$ cat config.mk
export PLATFORM = ihp-sg13g2
export DESIGN_NAME = esm_issue_scheduler
export DESIGN_NICKNAME = d
export VERILOG_FILES = /design/src/rtl/esm_pkg.sv /design/src/rtl/esm_rr_picker.sv /design/src/rtl/esm_issue_scheduler.sv
export SDC_FILE = /design/constraint.sdc
export NUM_CORES = 1
export LEC_CHECK = 0
export BUFFER_PORTS_ARGS = -buffer_cell sg13g2_buf_4
export CAP_MARGIN = 20
export CELL_PAD_IN_SITES_DETAIL_PLACEMENT = 0
export CELL_PAD_IN_SITES_GLOBAL_PLACEMENT = 1
export CORE_ASPECT_RATIO = 0.8
export CORE_UTILIZATION = 45
export DETAILED_ROUTE_END_ITERATION = 7
export PLACE_DENSITY_LB_ADDON = 0.1
export RECOVER_POWER = 100
export SYNTH_ARGS = -nofsm -noshare
export SYNTH_HDL_FRONTEND = slang
export SYNTH_SLANG_ARGS = --single-unit
$ cat constraint.sdc
create_clock -name clk -period 2.82 [get_ports clk]
set_input_delay 0.282 -clock clk [delete_from_list [all_inputs] [get_ports clk]]
set_output_delay 0.282 -clock clk [all_outputs]
set_load 0.01 [all_outputs]
$ cat src/rtl/esm_pkg.sv
// Shared types and defaults for the ESM issue scheduler.
// Slot record and buffer geometry used by the scheduler and its tests.
package esm_pkg;

    localparam int IW = 32;
    localparam int BS = 16;
    localparam int BS_BITS = $clog2(BS);
    localparam int SETTLE_DEF = 2;
    localparam int SET_BITS = $clog2(SETTLE_DEF + 1);

    typedef struct packed {
        logic                valid;
        logic                issued;
        logic [SET_BITS-1:0] settle;
        logic [IW-1:0]       instr;
    } slot_t;

endpackage

$ cat src/rtl/esm_rr_picker.sv
// Round-robin first-set finder over an N-wide request mask.
// Scans from ptr+1 upward with wrap-around; ptr itself is checked last.
module esm_rr_picker #(
    parameter int N = 16,
    parameter int W = $clog2(N)
) (
    input  logic [N-1:0] mask,
    input  logic [W-1:0] ptr,
    output logic         found,
    output logic [W-1:0] index
);

    logic [W-1:0] idx;

    always_comb begin
        found = 1'b0;
        index = '0;
        idx   = '0;
        for (int k = 1; k <= N; k++) begin
            idx = ptr + W'(k);
            if (!found && mask[idx]) begin
                found = 1'b1;
                index = idx;
            end
        end
    end

endmodule

$ cat src/rtl/esm_issue_scheduler.sv
// Instruction buffer controller for ESM_Core_IDA: allocation, settle
// masking, round-robin issue and retirement of bs slots.
module esm_issue_scheduler
    import esm_pkg::*;
#(
    parameter int Instruction_word_size = IW,
    parameter int bs = BS,
    parameter int SETTLE = SETTLE_DEF
) (
    input  logic                             clk,
    input  logic                             rst,
    input  logic                             in_valid,
    output logic                             in_ready,
    input  logic [Instruction_word_size-1:0] instr_in,
    input  logic                             regwrite_in,
    input  logic                             alusrc_in,
    output logic [$clog2(bs)-1:0]            ida_buffer_index,
    output logic [Instruction_word_size-1:0] ida_instr,
    output logic                             ida_regwrite,
    output logic                             ida_alusrc,
    output logic [0:bs-1]                    ida_valid_entries,
    input  logic [0:bs-1]                    independent_instr,
    output logic                             issue_valid,
    input  logic                             issue_ready,
    output logic [$clog2(bs)-1:0]            issue_index,
    output logic [Instruction_word_size-1:0] issue_instr,
    input  logic                             done_valid,
    input  logic [$clog2(bs)-1:0]            done_index,
    output logic                             err
);

    localparam int BW = $clog2(bs);

    slot_t         slot_q [bs];
    logic [bs-1:0] free_v;
    logic [bs-1:0] elig_v;
    logic [bs-1:0] cand_v;
    logic [BW-1:0] alloc_idx;
    logic [BW-1:0] pick_idx;
    logic [BW-1:0] pick_ptr;
    logic [BW-1:0] rr_ptr;
    logic          alloc;
    logic          accept;
    logic          load;
    logic          pick_found;
    logic          done_ok;

    always_comb begin
        free_v = '0;
        elig_v = '0;
        ida_valid_entries = '0;
        for (int i = 0; i < bs; i++) begin
            free_v[i] = ~slot_q[i].valid;
            elig_v[i] = slot_q[i].valid & ~slot_q[i].issued
                      & (slot_q[i].settle == '0)
                      & independent_instr[i];
            ida_valid_entries[i] = slot_q[i].valid;
        end
    end

    assign in_ready = |free_v;
    assign alloc    = in_valid & in_ready;
    assign accept   = issue_valid & issue_ready;
    assign load     = ~issue_valid | issue_ready;
    assign done_ok  = slot_q[done_index].valid & slot_q[done_index].issued;

    always_comb begin
        alloc_idx = '0;
        for (int i = bs - 1; i >= 0; i--) begin
            if (free_v[i]) alloc_idx = BW'(i);
        end
    end

    // The offered slot is not yet marked issued, so hide it from the
    // next pick; on acceptance the scan already starts after it.
    always_comb begin
        cand_v = elig_v;
        if (issue_valid) cand_v[issue_index] = 1'b0;
        pick_ptr = accept ? issue_index : rr_ptr;
    end

    esm_rr_picker #(
        .N(bs),
        .W(BW)
    ) u_pick (
        .mask (cand_v),
        .ptr  (pick_ptr),
        .found(pick_found),
        .index(pick_idx)
    );

    always_ff @(posedge clk) begin
        if (!rst) begin
            for (int i = 0; i < bs; i++) slot_q[i] <= '0;
        end else begin
            for (int i = 0; i < bs; i++) begin
                if (slot_q[i].settle != '0)
                    slot_q[i].settle <= slot_q[i].settle - 1'b1;
            end
            if (alloc) begin
                slot_q[alloc_idx].valid  <= 1'b1;
                slot_q[alloc_idx].issued <= 1'b0;
                slot_q[alloc_idx].settle <= SET_BITS'(SETTLE);
                slot_q[alloc_idx].instr  <= instr_in;
            end
            if (accept) slot_q[issue_index].issued <= 1'b1;
            if (done_valid && done_ok) begin
                slot_q[done_index].valid  <= 1'b0;
                slot_q[done_index].issued <= 1'b0;
            end
        end
    end

    always_ff @(posedge clk) begin
        if (!rst) begin
            issue_valid <= 1'b0;
            issue_index <= '0;
            issue_instr <= '0;
            rr_ptr      <= BW'(bs - 1);
        end else begin
            if (accept) rr_ptr <= issue_index;
            if (load) begin
                issue_valid <= pick_found;
                if (pick_found) begin
                    issue_index <= pick_idx;
                    issue_instr <= slot_q[pick_idx].instr;
                end
            end
        end
    end

    always_ff @(posedge clk) begin
        if (!rst) begin
            ida_buffer_index <= '0;
            ida_instr        <= '0;
            ida_regwrite     <= 1'b0;
            ida_alusrc       <= 1'b0;
        end else if (alloc) begin
            ida_buffer_index <= alloc_idx;
            ida_instr        <= instr_in;
            ida_regwrite     <= regwrite_in;
            ida_alusrc       <= alusrc_in;
        end
    end

    always_ff @(posedge clk) begin
        if (!rst) err <= 1'b0;
        else if (done_valid && !done_ok) err <= 1'b1;
    end

endmodule

==> impl_results.rst, run 1 <==
.. list-table::
   :header-rows: 1

   * - Metric
     - Value
   * - Result of the run
     - finished with violations
   * - Violated checks
     - max-fanout violations, negative setup slack
   * - Number of filler instances in the final layout
     - around 7600
   * - Setup CP Type
     - flop to flop
   * - Capture point of the critical path
     - issue_instr[27]$_SDFFE_PN0P_
   * - Final Worst Setup Slack
     - -0.505 ns
   * - Post-Synthesis Cells
     - roughly 3900
   * - Instance count along the most critical hold path
     - 3
   * - Metal2 GRT Util
     - 0.277
   * - Pre-Repair DR Iteration Count
     - 5
   * - Tap cells
     - 0
   * - Max Freq
     - roughly 0.3 GHz
   * - Layer with the highest usage
     - Metal2
   * - Count of different cell masters after synthesis
     - 40
   * - Crit path capture type
     - flop
   * - Routed wire length
     - roughly 180 mm
   * - First-pass GRT wire length
     - 257 mm
   * - Number of placement rows
     - between 80 and 90
   * - HPWL reported at the end of detailed placement
     - about 140 mm
   * - Die W
     - 457 um
   * - Share of synthesized area occupied by flip-flops and latches
     - 0.501
   * - Worst slew pin tran
     - 0.536 ns
   * - CP max FO
     - 8
   * - Initial antenna violation count
     - 1
   * - Area fraction of the dominant cell type after synthesis
     - 0.501
   * - Metal3 track demand over resource
     - 0.246
   * - Starting DRC count in detailed routing
     - ~1900
   * - Number of violations of the max-capacitance limit
     - 0
   * - Maximum resistive drop on vdd
     - ~26 mV
   * - Post-layout net count
     - between 5000 and 6000
   * - Maximum number of buffers from clock root to sink
     - 3
   * - Multi-input combinational cell area
     - roughly 26000 sq um
   * - Min-delay worst type
     - input port to flop
   * - Clock-pin slew on the worst setup and hold paths
     - roughly 0.03 ns
   * - Area contributors post-synth
     - sg13g2_dfrbpq_1 (50%), sg13g2_o21ai_1 (9.1%), sg13g2_nand3_1 (5.4%)
   * - Via count of the first global-routing pass
     - about 34000
   * - #FFs+latches synth
     - about 660
   * - Most common library cell in the layout ignoring fill and taps
     - sg13g2_buf_1
   * - Die Ht
     - between 300 and 400 um
   * - Arrival time at the worst endpoint
     - between 3 and 4 ns
   * - Wirelength per Cell
     - 32.3 um
   * - Fraction of final layout cells sized beyond drive strength 1
     - 0.107
   * - Post-layout power
     - 0.0440 W
   * - Cell type with the largest total area after synthesis
     - sg13g2_dfrbpq_1
   * - Total vias in the final route
     - 33183
   * - Metal3 routed WL
     - 90.3 mm
   * - Detail Route Antenna Nets
     - 0
   * - Worst r2r path cells
     - 22
   * - Final Setup Violations
     - 33
   * - Endpoint of the lowest-slack register-to-register path
     - issue_instr[27]$_SDFFE_PN0P_
   * - Clock latency reported for the late side of the worst-skew pair
     - ~0.36 ns
   * - Count of buffers from port buffering
     - ~150
   * - Final cell utilization of the core
     - 0.592
   * - Startpoint of the most critical register-to-register path
     - issue_index[1]$_SDFFE_PN0P_
   * - Pleak
     - about 4100 nW
   * - Crit. Startpoint
     - issue_index[1]$_SDFFE_PN0P_
   * - Required time reported for the critical path endpoint
     - between 3 and 4 ns
   * - Startpoint kind of the worst setup timing path
     - flop
   * - Unrepaired setup endpoints after global routing
     - yes
   * - Layout Skew
     - 0.0161 ns
   * - Avg Synthesized Cell Area
     - 16.3 sq um
   * - Top library cells by usage in the layout, fill and taps aside
     - sg13g2_buf_1 (815), sg13g2_tiehi (656), sg13g2_dfrbpq_1 (651)
   * - Main flop type after synthesis
     - sg13g2_dfrbpq_1
   * - Length of routed Metal4 wiring
     - between 5 and 6 mm
   * - Share of the cycle needed by the critical path after routing
     - 1.18
   * - Effective utilization at floorplan
     - 0.457
   * - Time the worst path needs with I/O delays and setup
     - 3.32 ns
   * - Area growth, synth to finish
     - 29.5%
   * - Diodes inserted
     - 0
   * - Storage element area
     - between 30000 and 40000 sq um
   * - Cell Pwr Density
     - 530 nW/um^2
   * - Standard cell core area
     - 140000 sq um
   * - CTS buffer count
     - 99
   * - Grt ovf
     - 0
   * - Weighted congestion reported at the end of routability-driven placement
     - between 0.5 and 0.6
   * - Avg Vias per Cell
     - approximately 6.1
   * - R2r setup slk
     - -0.50 ns
   * - Netlist area before placement
     - approximately 64000 sq um
   * - Number of ports placed on the die boundary
     - roughly 150
   * - Length of routed wiring on Metal2
     - around 80 mm
   * - Clk Tree Root Cell
     - sg13g2_buf_16
   * - Synthesis warning total
     - 1
   * - Worst rel slew slack
     - 0.786
   * - Final Hold Viols
     - 0
   * - DRC
     - 0
   * - TritonCTS sink count
     - around 660
   * - Metal4 global-route usage
     - 0.00243
   * - CTS tree
     - built
   * - Max-slew violation total from the final report
     - 0
   * - Number of max-fanout violations in the final report
     - 1
   * - Number of H-tree levels
     - 4
   * - Pin count of the biggest net entering global routing
     - 17
   * - Area enclosed by the die boundary
     - between 150000 and 200000 sq um
   * - GRT Resource Usage Total
     - 0.132
report_power, final:
part           internal [W]  switching, W
registers            0.0130      0.000136
logic                0.0112        0.0108
clock network       0.00581       0.00300
total                0.0300        0.0139
metal layers:
metal / share of wire / up-vias
Metal1: - / 16880
Metal2: 0.45 / 15382
Metal3: 0.51 / 887
Metal4: 0.032 / 34
Metal5: 0.0037 / -
worst max-delay path, cell delays in order (launching register included):
cell and delay [ns]:
sg13g2_dfrbpq_1 0.27, sg13g2_buf_2 0.15, sg13g2_inv_1 0.05, sg13g2_nor2_1 0.08, sg13g2_buf_1 0.19, sg13g2_a21oi_1 0.13, sg13g2_a22oi_1 0.21, sg13g2_mux4_1 0.23
sg13g2_and2_1 0.11, sg13g2_buf_1 0.08, sg13g2_nand4_1 0.18, sg13g2_buf_1 0.12, sg13g2_buf_1 0.08, sg13g2_nor4_2 0.19, sg13g2_nor3_1 0.08, sg13g2_a22oi_1 0.13
sg13g2_buf_8 0.12, sg13g2_nor2b_2 0.05, sg13g2_buf_8 0.10, sg13g2_buf_8 0.09, sg13g2_a221oi_1 0.26, sg13g2_nand4_1 0.23, sg13g2_nand3_1 0.06
registers in the layout (all words and copies together) (netlist names), 4 cells and up:
signal,flops
slot_q,576
issue_index,4
issue_instr,32
ida_instr,32
ida_buffer_index,4
rr_ptr,4
cell usage after synthesis (2+ instances only):
library cell / count
sg13g2_a21o_1: 11
sg13g2_a21oi_1: 123
sg13g2_a21oi_2: 2
sg13g2_a221oi_1: 47
sg13g2_a22oi_1: 281
sg13g2_and2_1: 55
sg13g2_and3_1: 13
sg13g2_and4_1: 21
sg13g2_buf_1: 307
sg13g2_buf_16: 4
sg13g2_buf_2: 77
sg13g2_buf_4: 79
sg13g2_buf_8: 36
sg13g2_dfrbpq_1: 656
sg13g2_inv_1: 223
sg13g2_mux2_1: 40
sg13g2_mux2_2: 2
sg13g2_mux4_1: 23
sg13g2_nand2_1: 315
sg13g2_nand2_2: 2
sg13g2_nand2b_1: 21
sg13g2_nand3_1: 379
sg13g2_nand3b_1: 258
sg13g2_nand4_1: 85
sg13g2_nor2_1: 139
sg13g2_nor2b_1: 17
sg13g2_nor2b_2: 2
sg13g2_nor3_1: 40
sg13g2_nor3_2: 2
sg13g2_nor4_1: 12
sg13g2_o21ai_1: 641
sg13g2_or2_1: 11
sg13g2_xnor2_1: 9
sg13g2_xor2_1: 3
repair_timing:
item,CTS,global route
hold buffers,0,1
setup endpoints to repair,36,36
hold endpoints to repair,0,1
pin swaps,143,88
setup buffers,82,41
gates resized for setup,169,62
stage by stage:
stage	setup WS (ns)	TNS [ns]	cell area, sq um	hold WS (ns)	std cells
after global placement	-0.768	-20.57	75400	0.245	5242
after CTS	-0.305	-8.17	82600	0.00545	5438
final	-0.505	-12.49	83000	0.125	5471
after detailed placement	-0.769	-20.59	75400	0.258	5245
after global routing	-0.552	-16.65	83000	0.0414	5471
after floorplan	-0.0886	-1.94	68900	0.235	4597
how the worst min path moves through the flow:
stage                               startpoint                          to  slack (ns)
floorplan           slot_q[0][32]$_SDFFE_PP0P_  slot_q[0][32]$_SDFFE_PP0P_        0.24
global placement    slot_q[0][32]$_SDFFE_PP0P_  slot_q[0][32]$_SDFFE_PP0P_        0.25
detailed placement  slot_q[0][32]$_SDFFE_PP0P_  slot_q[0][32]$_SDFFE_PP0P_        0.26
CTS                               instr_in[30]     slot_q[1][30]$_DFFE_PP_       0.005
global route                       instr_in[7]  slot_q[9][7]$_SDFFCE_PN0P_        0.04
finish                             instr_in[6]      slot_q[3][6]$_DFFE_PP_        0.12
cell type report:
cell class	count	area share
multi-input combinational	2559	0.311
inverter	223	0.0146
tie	656	0.0574
clock buffer	113	0.0618
timing repair buffer	1264	0.168
sequential	656	0.387
cell families (layout without fill, tap and decap cells):
family,after synthesis,count (layout),share of synthesized area
AOI/OAI and AO/OA,1105,1105,0.169
xor gates and xnor gates,12,12,0.00272
buffers and inverters,726,1600,0.0986
DFF,656,656,0.501
muxes,65,65,0.0256
other,1,656,0.000113
and+or+nand+nor,1377,1377,0.203
(Power assumes the default switching activity.)
==> inputs of run 2 (changes only) <==
--- a/config.mk
+++ b/config.mk
@@ -5,12 +5,14 @@
 export SDC_FILE = /design/constraint.sdc
 export NUM_CORES = 1
 export LEC_CHECK = 0
+export ABC_AREA = 1
 export BUFFER_PORTS_ARGS = -buffer_cell sg13g2_buf_4
 export CAP_MARGIN = 20
 export CELL_PAD_IN_SITES_DETAIL_PLACEMENT = 0
 export CELL_PAD_IN_SITES_GLOBAL_PLACEMENT = 1
 export CORE_ASPECT_RATIO = 0.8
 export CORE_UTILIZATION = 45
+export CTS_BUF_LIST = sg13g2_buf_16
 export DETAILED_ROUTE_END_ITERATION = 7
 export PLACE_DENSITY_LB_ADDON = 0.1
 export RECOVER_POWER = 100
==> impl_results.rst, run 2 <==
.. list-table::
   :header-rows: 1

   * - Metric
     - Value
   * - Total negative slack for setup checks
     - -21.80 ns
   * - Cell type with the largest total area after synthesis
     - sg13g2_dfrbpq_1
   * - Area fraction of the dominant cell type after synthesis
     - 0.499
   * - Comb power frac
     - 0.464
   * - Clk Tree Root Cell
     - sg13g2_buf_16
   * - Number of placement rows
     - 89
   * - Crit path capture type
     - flop
   * - Share of total power consumed by net switching
     - 0.316
   * - Area contributors post-synth
     - sg13g2_dfrbpq_1 (50%), sg13g2_nand3_1 (9.8%), sg13g2_nand2_1 (8.7%)
   * - Required time reported for the critical path endpoint
     - between 3 and 4 ns
   * - Post-Synthesis Cells
     - 4165
   * - Cell Pwr Density
     - between 400 and 500 nW/um^2
   * - Registers with the most flip-flops
     - slot_q x576, ida_instr x32, issue_instr x32
   * - Number of violations of the max-capacitance limit
     - 0
   * - Most common library cell in the layout ignoring fill and taps
     - sg13g2_nand2_1
   * - Avg Vias per Cell
     - around 5.7
   * - Worst hold margin
     - roughly 0.12 ns
   * - Share of the cycle needed by the critical path after routing
     - 1.26
   * - Weighted congestion reported at the end of routability-driven placement
     - about 0.51
   * - Violated checks
     - max-fanout violations, negative setup slack
   * - Detail Route Antenna Nets
     - 0
   * - Startpoint kind of the worst setup timing path
     - flop
   * - Standard cell core area
     - about 140000 sq um
   * - CTS tree
     - built
   * - Top library cells by usage in the layout, fill and taps aside
     - sg13g2_nand2_1 (741), sg13g2_nand3_1 (695), sg13g2_tiehi (656)
   * - Number of max-fanout violations in the final report
     - 1
   * - Netlist area before placement
     - about 64000 sq um
   * - Unrepaired setup endpoints after global routing
     - yes
   * - Main flop type after synthesis
     - sg13g2_dfrbpq_1
   * - Effective utilization at floorplan
     - 0.453
   * - Most frequent cell after synthesis
     - sg13g2_nand2_1
   * - DRC
     - 0
   * - Grt ovf
     - 0
   * - Time the worst path needs with I/O delays and setup
     - 3.55 ns
   * - Count of buffers from port buffering
     - 151
   * - Area enclosed by the die boundary
     - roughly 170000 sq um
   * - Crit. Startpoint
     - issue_valid$_SDFFE_PN0P_
   * - Layout Skew
     - between 0.01 and 0.015 ns
   * - Number of ports placed on the die boundary
     - roughly 150
   * - Worst r2r path cells
     - 33
   * - Count of different cell masters after synthesis
     - 35
   * - Worst rel slew slack
     - 0.747
   * - Worst-path cell with the longest stage delay
     - sg13g2_dfrbpq_2
   * - Startpoint of the most critical register-to-register path
     - issue_valid$_SDFFE_PN0P_
   * - Max Freq
     - approximately 0.28 GHz
   * - Worst Min Path Start
     - done_valid
   * - Final Worst Setup Slack
     - -0.728 ns
   * - Number of H-tree levels
     - 4
   * - Instance count along the most critical hold path
     - 3
   * - Portion of total power attributed to sequential cells
     - 0.321
   * - CTS buffer count
     - between 90 and 100
   * - Final Setup Violations
     - 36
   * - Routed wire length
     - between 150 and 200 mm
   * - Via count of the first global-routing pass
     - 33175
   * - TritonCTS sink count
     - roughly 660
   * - Register with the most flip-flops
     - slot_q
   * - Die Ht
     - around 370 um
   * - Max-slew violation total from the final report
     - 0
   * - Diodes inserted
     - 0
   * - Top cells by instance count after synthesis
     - sg13g2_nand2_1 (769), sg13g2_nand3_1 (695), sg13g2_dfrbpq_1 (656)
   * - Result of the run
     - finished with violations
   * - Max FFs per register
     - 576
   * - Setup CP Type
     - flop to flop
   * - Maximum cell stage delay along the critical path
     - about 0.23 ns
   * - Worst slew pin tran
     - between 0.6 and 0.7 ns
   * - Final Hold Viols
     - 0
   * - HPWL reported at the end of detailed placement
     - 138 mm
   * - Final cell utilization of the core
     - 0.587
   * - Starting DRC count in detailed routing
     - around 1600
   * - Synthesis warning total
     - 1
   * - Arrival time at the worst endpoint
     - 3.79 ns
   * - Clock latency reported for the late side of the worst-skew pair
     - between 0.3 and 0.4 ns
   * - Clock-pin slew on the worst setup and hold paths
     - ~0.030 ns
   * - Share of synthesized area occupied by flip-flops and latches
     - 0.499
   * - CP max FO
     - 8
   * - Min-delay worst type
     - input port to flop
   * - Internal power of the cells
     - ~0.028 W
   * - Pin count of the biggest net entering global routing
     - 17
   * - GRT Resource Usage Total
     - 0.132
   * - Pre-Repair DR Iteration Count
     - 7
   * - Avg Synthesized Cell Area
     - roughly 15 sq um
   * - Fraction of final layout cells sized beyond drive strength 1
     - 0.167
   * - Pleak
     - 4210 nW
   * - Post-layout net count
     - between 5000 and 6000
   * - Maximum resistive drop on vdd
     - approximately 48 mV
   * - Wirelength per Cell
     - ~31 um
   * - Area growth, synth to finish
     - 29.5%
   * - Sw power
     - ~0.013 W
   * - Maximum number of buffers from clock root to sink
     - 3
   * - Clk network pwr share
     - 0.215
   * - Total vias in the final route
     - roughly 32000
   * - Number of filler instances in the final layout
     - between 7000 and 8000
   * - #FFs+latches synth
     - around 660
   * - Die W
     - 458 um
   * - First-pass GRT wire length
     - roughly 260 mm
   * - Tap cells
     - 0
   * - Initial antenna violation count
     - 0
==> run 2: metrics by stage <==
step                      area, sq um  instances  total power, W  setup slack [ns]
after floorplan                 69200       4820          0.0239            -0.250
after global placement          76000       5478          0.0300            -0.787
after detailed placement        76000       5482          0.0300             -1.11
after CTS                       82500       5631          0.0401            -0.687
after global routing            83400       5666          0.0430            -0.978
final                           83400       5666          0.0412            -0.728
==> run 2: final cells by class <==
type | instances | area (sq um) | share of cell area
timing repair buffer | 1116 | 13400 | 0.161
inverter | 254 | 1460 | 0.0176
tie | 656 | 4760 | 0.0571
clock buffer | 113 | 5130 | 0.0615
multi-input combinational | 2871 | 26500 | 0.318
sequential | 656 | 32100 | 0.385
==> run 2: path summary, 6_finish.rpt <==
path	slack [ns]	end
worst max register to register	-0.73	issue_instr[25]$_SDFFE_PN0P_
worst max-delay path	-0.73	issue_instr[25]$_SDFFE_PN0P_
worst min-delay path	0.12	err$_SDFFE_PN0P_
worst min register to register	0.28	slot_q[15][13]$_SDFFCE_PN0P_
==> run 2: worst max-delay path, delay by kind of cell, from the launching register on <==
family	cells	cell delay (ns)
DFF	1	0.23
buffers and inverters	8	0.76
and+or+nand+nor	25	2.44
==> run 2: cells by family after synthesis <==
family                 share of synthesized area
XOR/XNOR                                0.000676
AND/OR/NAND/NOR                            0.309
AO/OA/AOI/OAI                             0.0981
other                                   0.000113
buffers and inverters                     0.0928
flip-flops                                 0.499
==> run 2: timing repair <==
item,in CTS,in global routing
pin swaps,68,71
setup buffers,41,42
resized for setup,117,98
hold buffers,0,0
setup endpoints to repair,36,70
endpoints found under the hold margin,0,0
==> run 2: metal layers <==
metal / vias up / wire length [um] / GRT usage
Metal4: 30 / 5260 / 0.00186
Metal2: 14792 / 81300 / 0.279
Metal5: - / 943 / 0.00177
Metal1: 16627 / - / -
Metal3: 718 / 89200 / 0.245
==> run 2: power groups by stage <==
| stage | registers, W | logic, W | clock network [W] |
|---|---|---|---|
| 2_1_floorplan | 0.0132 | 0.0107 | 0 |
| 3_3_place_gp | 0.0133 | 0.0166 | 0 |
| 3_5_place_dp | 0.0133 | 0.0167 | 0 |
| 4_1_cts | 0.0132 | 0.0180 | 0.00885 |
| 5_1_grt | 0.0132 | 0.0205 | 0.00920 |
| 6_report | 0.0132 | 0.0191 | 0.00883 |
==> inputs of run 3 (changes only) <==
--- a/config.mk
+++ b/config.mk
@@ -11,11 +11,13 @@
 export CELL_PAD_IN_SITES_DETAIL_PLACEMENT = 0
 export CELL_PAD_IN_SITES_GLOBAL_PLACEMENT = 1
 export CORE_ASPECT_RATIO = 0.8
-export CORE_UTILIZATION = 45
+export CORE_UTILIZATION = 44
 export CTS_BUF_LIST = sg13g2_buf_16
 export DETAILED_ROUTE_END_ITERATION = 7
 export PLACE_DENSITY_LB_ADDON = 0.1
 export RECOVER_POWER = 100
+export SETUP_SLACK_MARGIN = 0.4
 export SYNTH_ARGS = -nofsm -noshare
 export SYNTH_HDL_FRONTEND = slang
+export SYNTH_HIERARCHICAL = 1
 export SYNTH_SLANG_ARGS = --single-unit
==> impl_results.rst, run 3 <==
.. list-table::
   :header-rows: 1

   * - Metric
     - Value
   * - Standard cell core area
     - approximately 140000 sq um
   * - Cell Pwr Density
     - approximately 470 nW/um^2
   * - Share of the synthesized netlist area taken by xor and xnor gates
     - 0.00215
   * - Post-synthesis compound-gate area fraction
     - 0.193
   * - Post-Synthesis Cells
     - slightly below 4000
   * - #FFs+latches synth
     - 656
   * - Synthesis warning total
     - 4
   * - Main flop type after synthesis
     - sg13g2_dfrbpq_1
   * - Initial antenna violation count
     - 0
   * - Post-layout net count
     - between 5000 and 6000
   * - Endpoint of the lowest-slack register-to-register path
     - issue_instr[17]$_SDFFE_PN0P_
   * - Via count of the first global-routing pass
     - 31512
   * - DRC
     - 0
   * - Tap cells
     - 0
   * - CTS tree
     - built
   * - Pleak
     - a little over 4000 nW
   * - Pre-Repair DR Iteration Count
     - 4
   * - Fraction of final layout cells sized beyond drive strength 1
     - 0.143
   * - Count of different cell masters after synthesis
     - 32
   * - Final Setup Violations
     - 53
   * - Detail Route Antenna Nets
     - 0
   * - Time the worst path needs with I/O delays and setup
     - 3.66 ns
   * - Worst Min Path Start
     - instr_in[16]
   * - Clock latency reported for the late side of the worst-skew pair
     - 0.36 ns
   * - Avg Vias per Cell
     - ~5.6
   * - Effective utilization at floorplan
     - 0.445
   * - Total vias in the final route
     - 30608
   * - Violated checks
     - max-fanout violations, negative setup slack
   * - Avg Synthesized Cell Area
     - between 15 and 20 sq um
   * - Min-delay worst type
     - input port to flop
   * - Routed wire length
     - roughly 160 mm
   * - Result of the run
     - finished with violations
   * - Count of buffers from port buffering
     - ~150
   * - Crit path capture type
     - flop
   * - Max Freq
     - roughly 0.27 GHz
   * - Registers with the most flip-flops
     - slot_q x576, ida_instr x32, issue_instr x32
   * - Most frequent cell after synthesis
     - sg13g2_o21ai_1
   * - Final Worst Setup Slack
     - -0.845 ns
   * - Maximum resistive drop on vdd
     - approximately 17 mV
   * - Total negative slack for setup checks
     - -37.75 ns
   * - Register with the most flip-flops
     - slot_q
   * - Length of routed wiring on Metal2
     - 70.8 mm
   * - Max FFs per register
     - between 500 and 600
   * - Worst slew pin tran
     - about 0.5 ns
   * - Area fraction in and, or, nand and nor cells after synthesis
     - 0.172
   * - Top library cells by usage in the layout, fill and taps aside
     - sg13g2_o21ai_1 (893), sg13g2_buf_1 (675), sg13g2_tiehi (656)
   * - Instance count along the most critical hold path
     - 3
   * - Netlist area before placement
     - 60700 sq um
   * - R2r setup slk
     - -0.84 ns
   * - Setup WS pre-CTS
     - -1.14 ns
   * - TritonCTS sink count
     - between 600 and 700
   * - Number of filler instances in the final layout
     - about 7400
   * - Most common library cell in the layout ignoring fill and taps
     - sg13g2_o21ai_1
   * - Worst-path cell with the longest stage delay
     - sg13g2_dfrbpq_2
   * - Metal3 routed WL
     - between 80 and 90 mm
   * - Final cell utilization of the core
     - 0.588
   * - Main combinational cell family by area after synthesis
     - compound AO/OA/AOI/OAI gates
   * - Die W
     - ~450 um
   * - Cell type with the largest total area after synthesis
     - sg13g2_dfrbpq_1
   * - Diodes inserted
     - 0
   * - Number of max-fanout violations in the final report
     - 1
   * - Required time reported for the critical path endpoint
     - slightly above 3 ns
   * - Clk Tree Root Cell
     - sg13g2_buf_16
   * - Layout Skew
     - 0.0176 ns
   * - Number of violations of the max-capacitance limit
     - 0
   * - Startpoint kind of the worst setup timing path
     - flop
   * - Pin count of the biggest net entering global routing
     - 17
   * - Number of placement rows
     - 87
   * - Grt ovf
     - 0
   * - Share of the cycle needed by the critical path after routing
     - 1.30
   * - Length of routed Metal4 wiring
     - between 3 and 4 mm
   * - Area growth, synth to finish
     - 32.2%
   * - Final Hold Viols
     - 0
   * - Maximum number of buffers from clock root to sink
     - 3
   * - CP max FO
     - 8
   * - Arrival time at the worst endpoint
     - 3.89 ns
   * - Worst rel slew slack
     - 0.802
   * - Maximum cell stage delay along the critical path
     - 0.23 ns
   * - Cell repeated most along the worst path
     - sg13g2_buf_1
   * - Worst Hold Endpoint
     - slot_q[9][16]$_SDFFCE_PN0P_
   * - Weighted congestion reported at the end of routability-driven placement
     - 0.489
   * - Top cells by instance count after synthesis
     - sg13g2_o21ai_1 (893), sg13g2_dfrbpq_1 (656), sg13g2_nand2_1 (637)
   * - Starting DRC count in detailed routing
     - 1327
   * - Startpoint of the most critical register-to-register path
     - issue_index[3]$_SDFFE_PN0P_
   * - Worst hold margin
     - ~0.10 ns
   * - CTS buffer count
     - 99
   * - Post-layout power
     - 0.0374 W
   * - Area contributors post-synth
     - sg13g2_dfrbpq_1 (53%), sg13g2_o21ai_1 (13%), sg13g2_nand2_1 (7.6%)
   * - Unrepaired setup endpoints after global routing
     - yes
   * - Clock-pin slew on the worst setup and hold paths
     - 0.03 ns
   * - HPWL reported at the end of detailed placement
     - around 130 mm
   * - GRT Resource Usage Total
     - 0.123
   * - Multiplexer share of the synthesized area
     - 0
   * - Area enclosed by the die boundary
     - 165000 sq um
   * - Wirelength per Cell
     - just under 30 um
   * - First-pass GRT wire length
     - 232 mm
   * - Share of synthesized area occupied by flip-flops and latches
     - 0.530
   * - Number of ports placed on the die boundary
     - between 150 and 200
   * - Worst r2r path cells
     - 39
   * - Number of H-tree levels
     - 4
   * - Area fraction of the dominant cell type after synthesis
     - 0.530
   * - Setup CP Type
     - flop to flop
   * - Max-slew violation total from the final report
     - 0
   * - Die Ht
     - between 300 and 400 um
## run 3: worst max path at each step
| stage | startpoint | end | slack, ns |
|---|---|---|---|
| floorplan | issue_ready | issue_instr[24]$_SDFFE_PN0P_ | -0.34 |
| global placement | issue_ready | issue_instr[14]$_SDFFE_PN0P_ | -0.90 |
| detailed placement | issue_ready | issue_instr[17]$_SDFFE_PN0P_ | -1.14 |
| CTS | issue_valid$_SDFFE_PN0P_ | issue_instr[17]$_SDFFE_PN0P_ | -0.71 |
| global route | issue_valid$_SDFFE_PN0P_ | issue_instr[17]$_SDFFE_PN0P_ | -1.11 |
| finish | issue_index[3]$_SDFFE_PN0P_ | issue_instr[17]$_SDFFE_PN0P_ | -0.84 |
## run 3: final cells by class
class	instances	area [sq um]	share of cell area
clock buffer	113	5130	0.0639
inverter	342	1970	0.0245
multi-input combinational	2569	23000	0.286
sequential	656	32100	0.401
tie	656	4760	0.0594
timing repair buffer	1129	13300	0.165
## run 3: metal layers
| metal | up-vias | track usage | part of all wire |
|---|---|---|---|
| Metal1 | 16076 | - | - |
| Metal2 | 14008 | 0.246 | 0.44 |
| Metal3 | 509 | 0.243 | 0.54 |
| Metal4 | 15 | 0.000713 | 0.019 |
| Metal5 | - | 0 | 0.00066 |
## run 3: kinds of logic after synthesis
| kind of cell | after synthesis |
|---|---|
| AO/OA/AOI/OAI | 1266 |
| flip-flops | 656 |
| buffers and inverters | 717 |
| AND/OR/NAND/NOR | 1294 |
| XOR/XNOR | 9 |
| other | 1 |
## run 3: per-stage QoR
step / instance area (sq um) / std cells
3_3_place_gp: 71300 / 5212
5_1_grt: 80200 / 5465
2_1_floorplan: 66100 / 4598
6_report: 80200 / 5465
3_5_place_dp: 71300 / 5215
4_1_cts: 78500 / 5383
## run 3: timing repair
action	4_1_cts	5_1_grt
pin swaps	77	117
setup endpoints to repair	54	244
resized for setup	216	142
hold buffers	0	1
setup buffers	55	81
endpoints found under the hold margin	0	1
## run 3: power breakdown
part / switching, W / internal [W]
clock network: 0.00298 / 0.00581
registers: 0.000138 / 0.0130
logic: 0.00791 / 0.00756
total: 0.0110 / 0.0264
## run 3: critical path, delay by kind of cell (launching register included)
kind	cells	cell delay, ns
compound gates	7	0.70
simple gates	11	0.92
buf+inv	21	1.66
flops	1	0.23
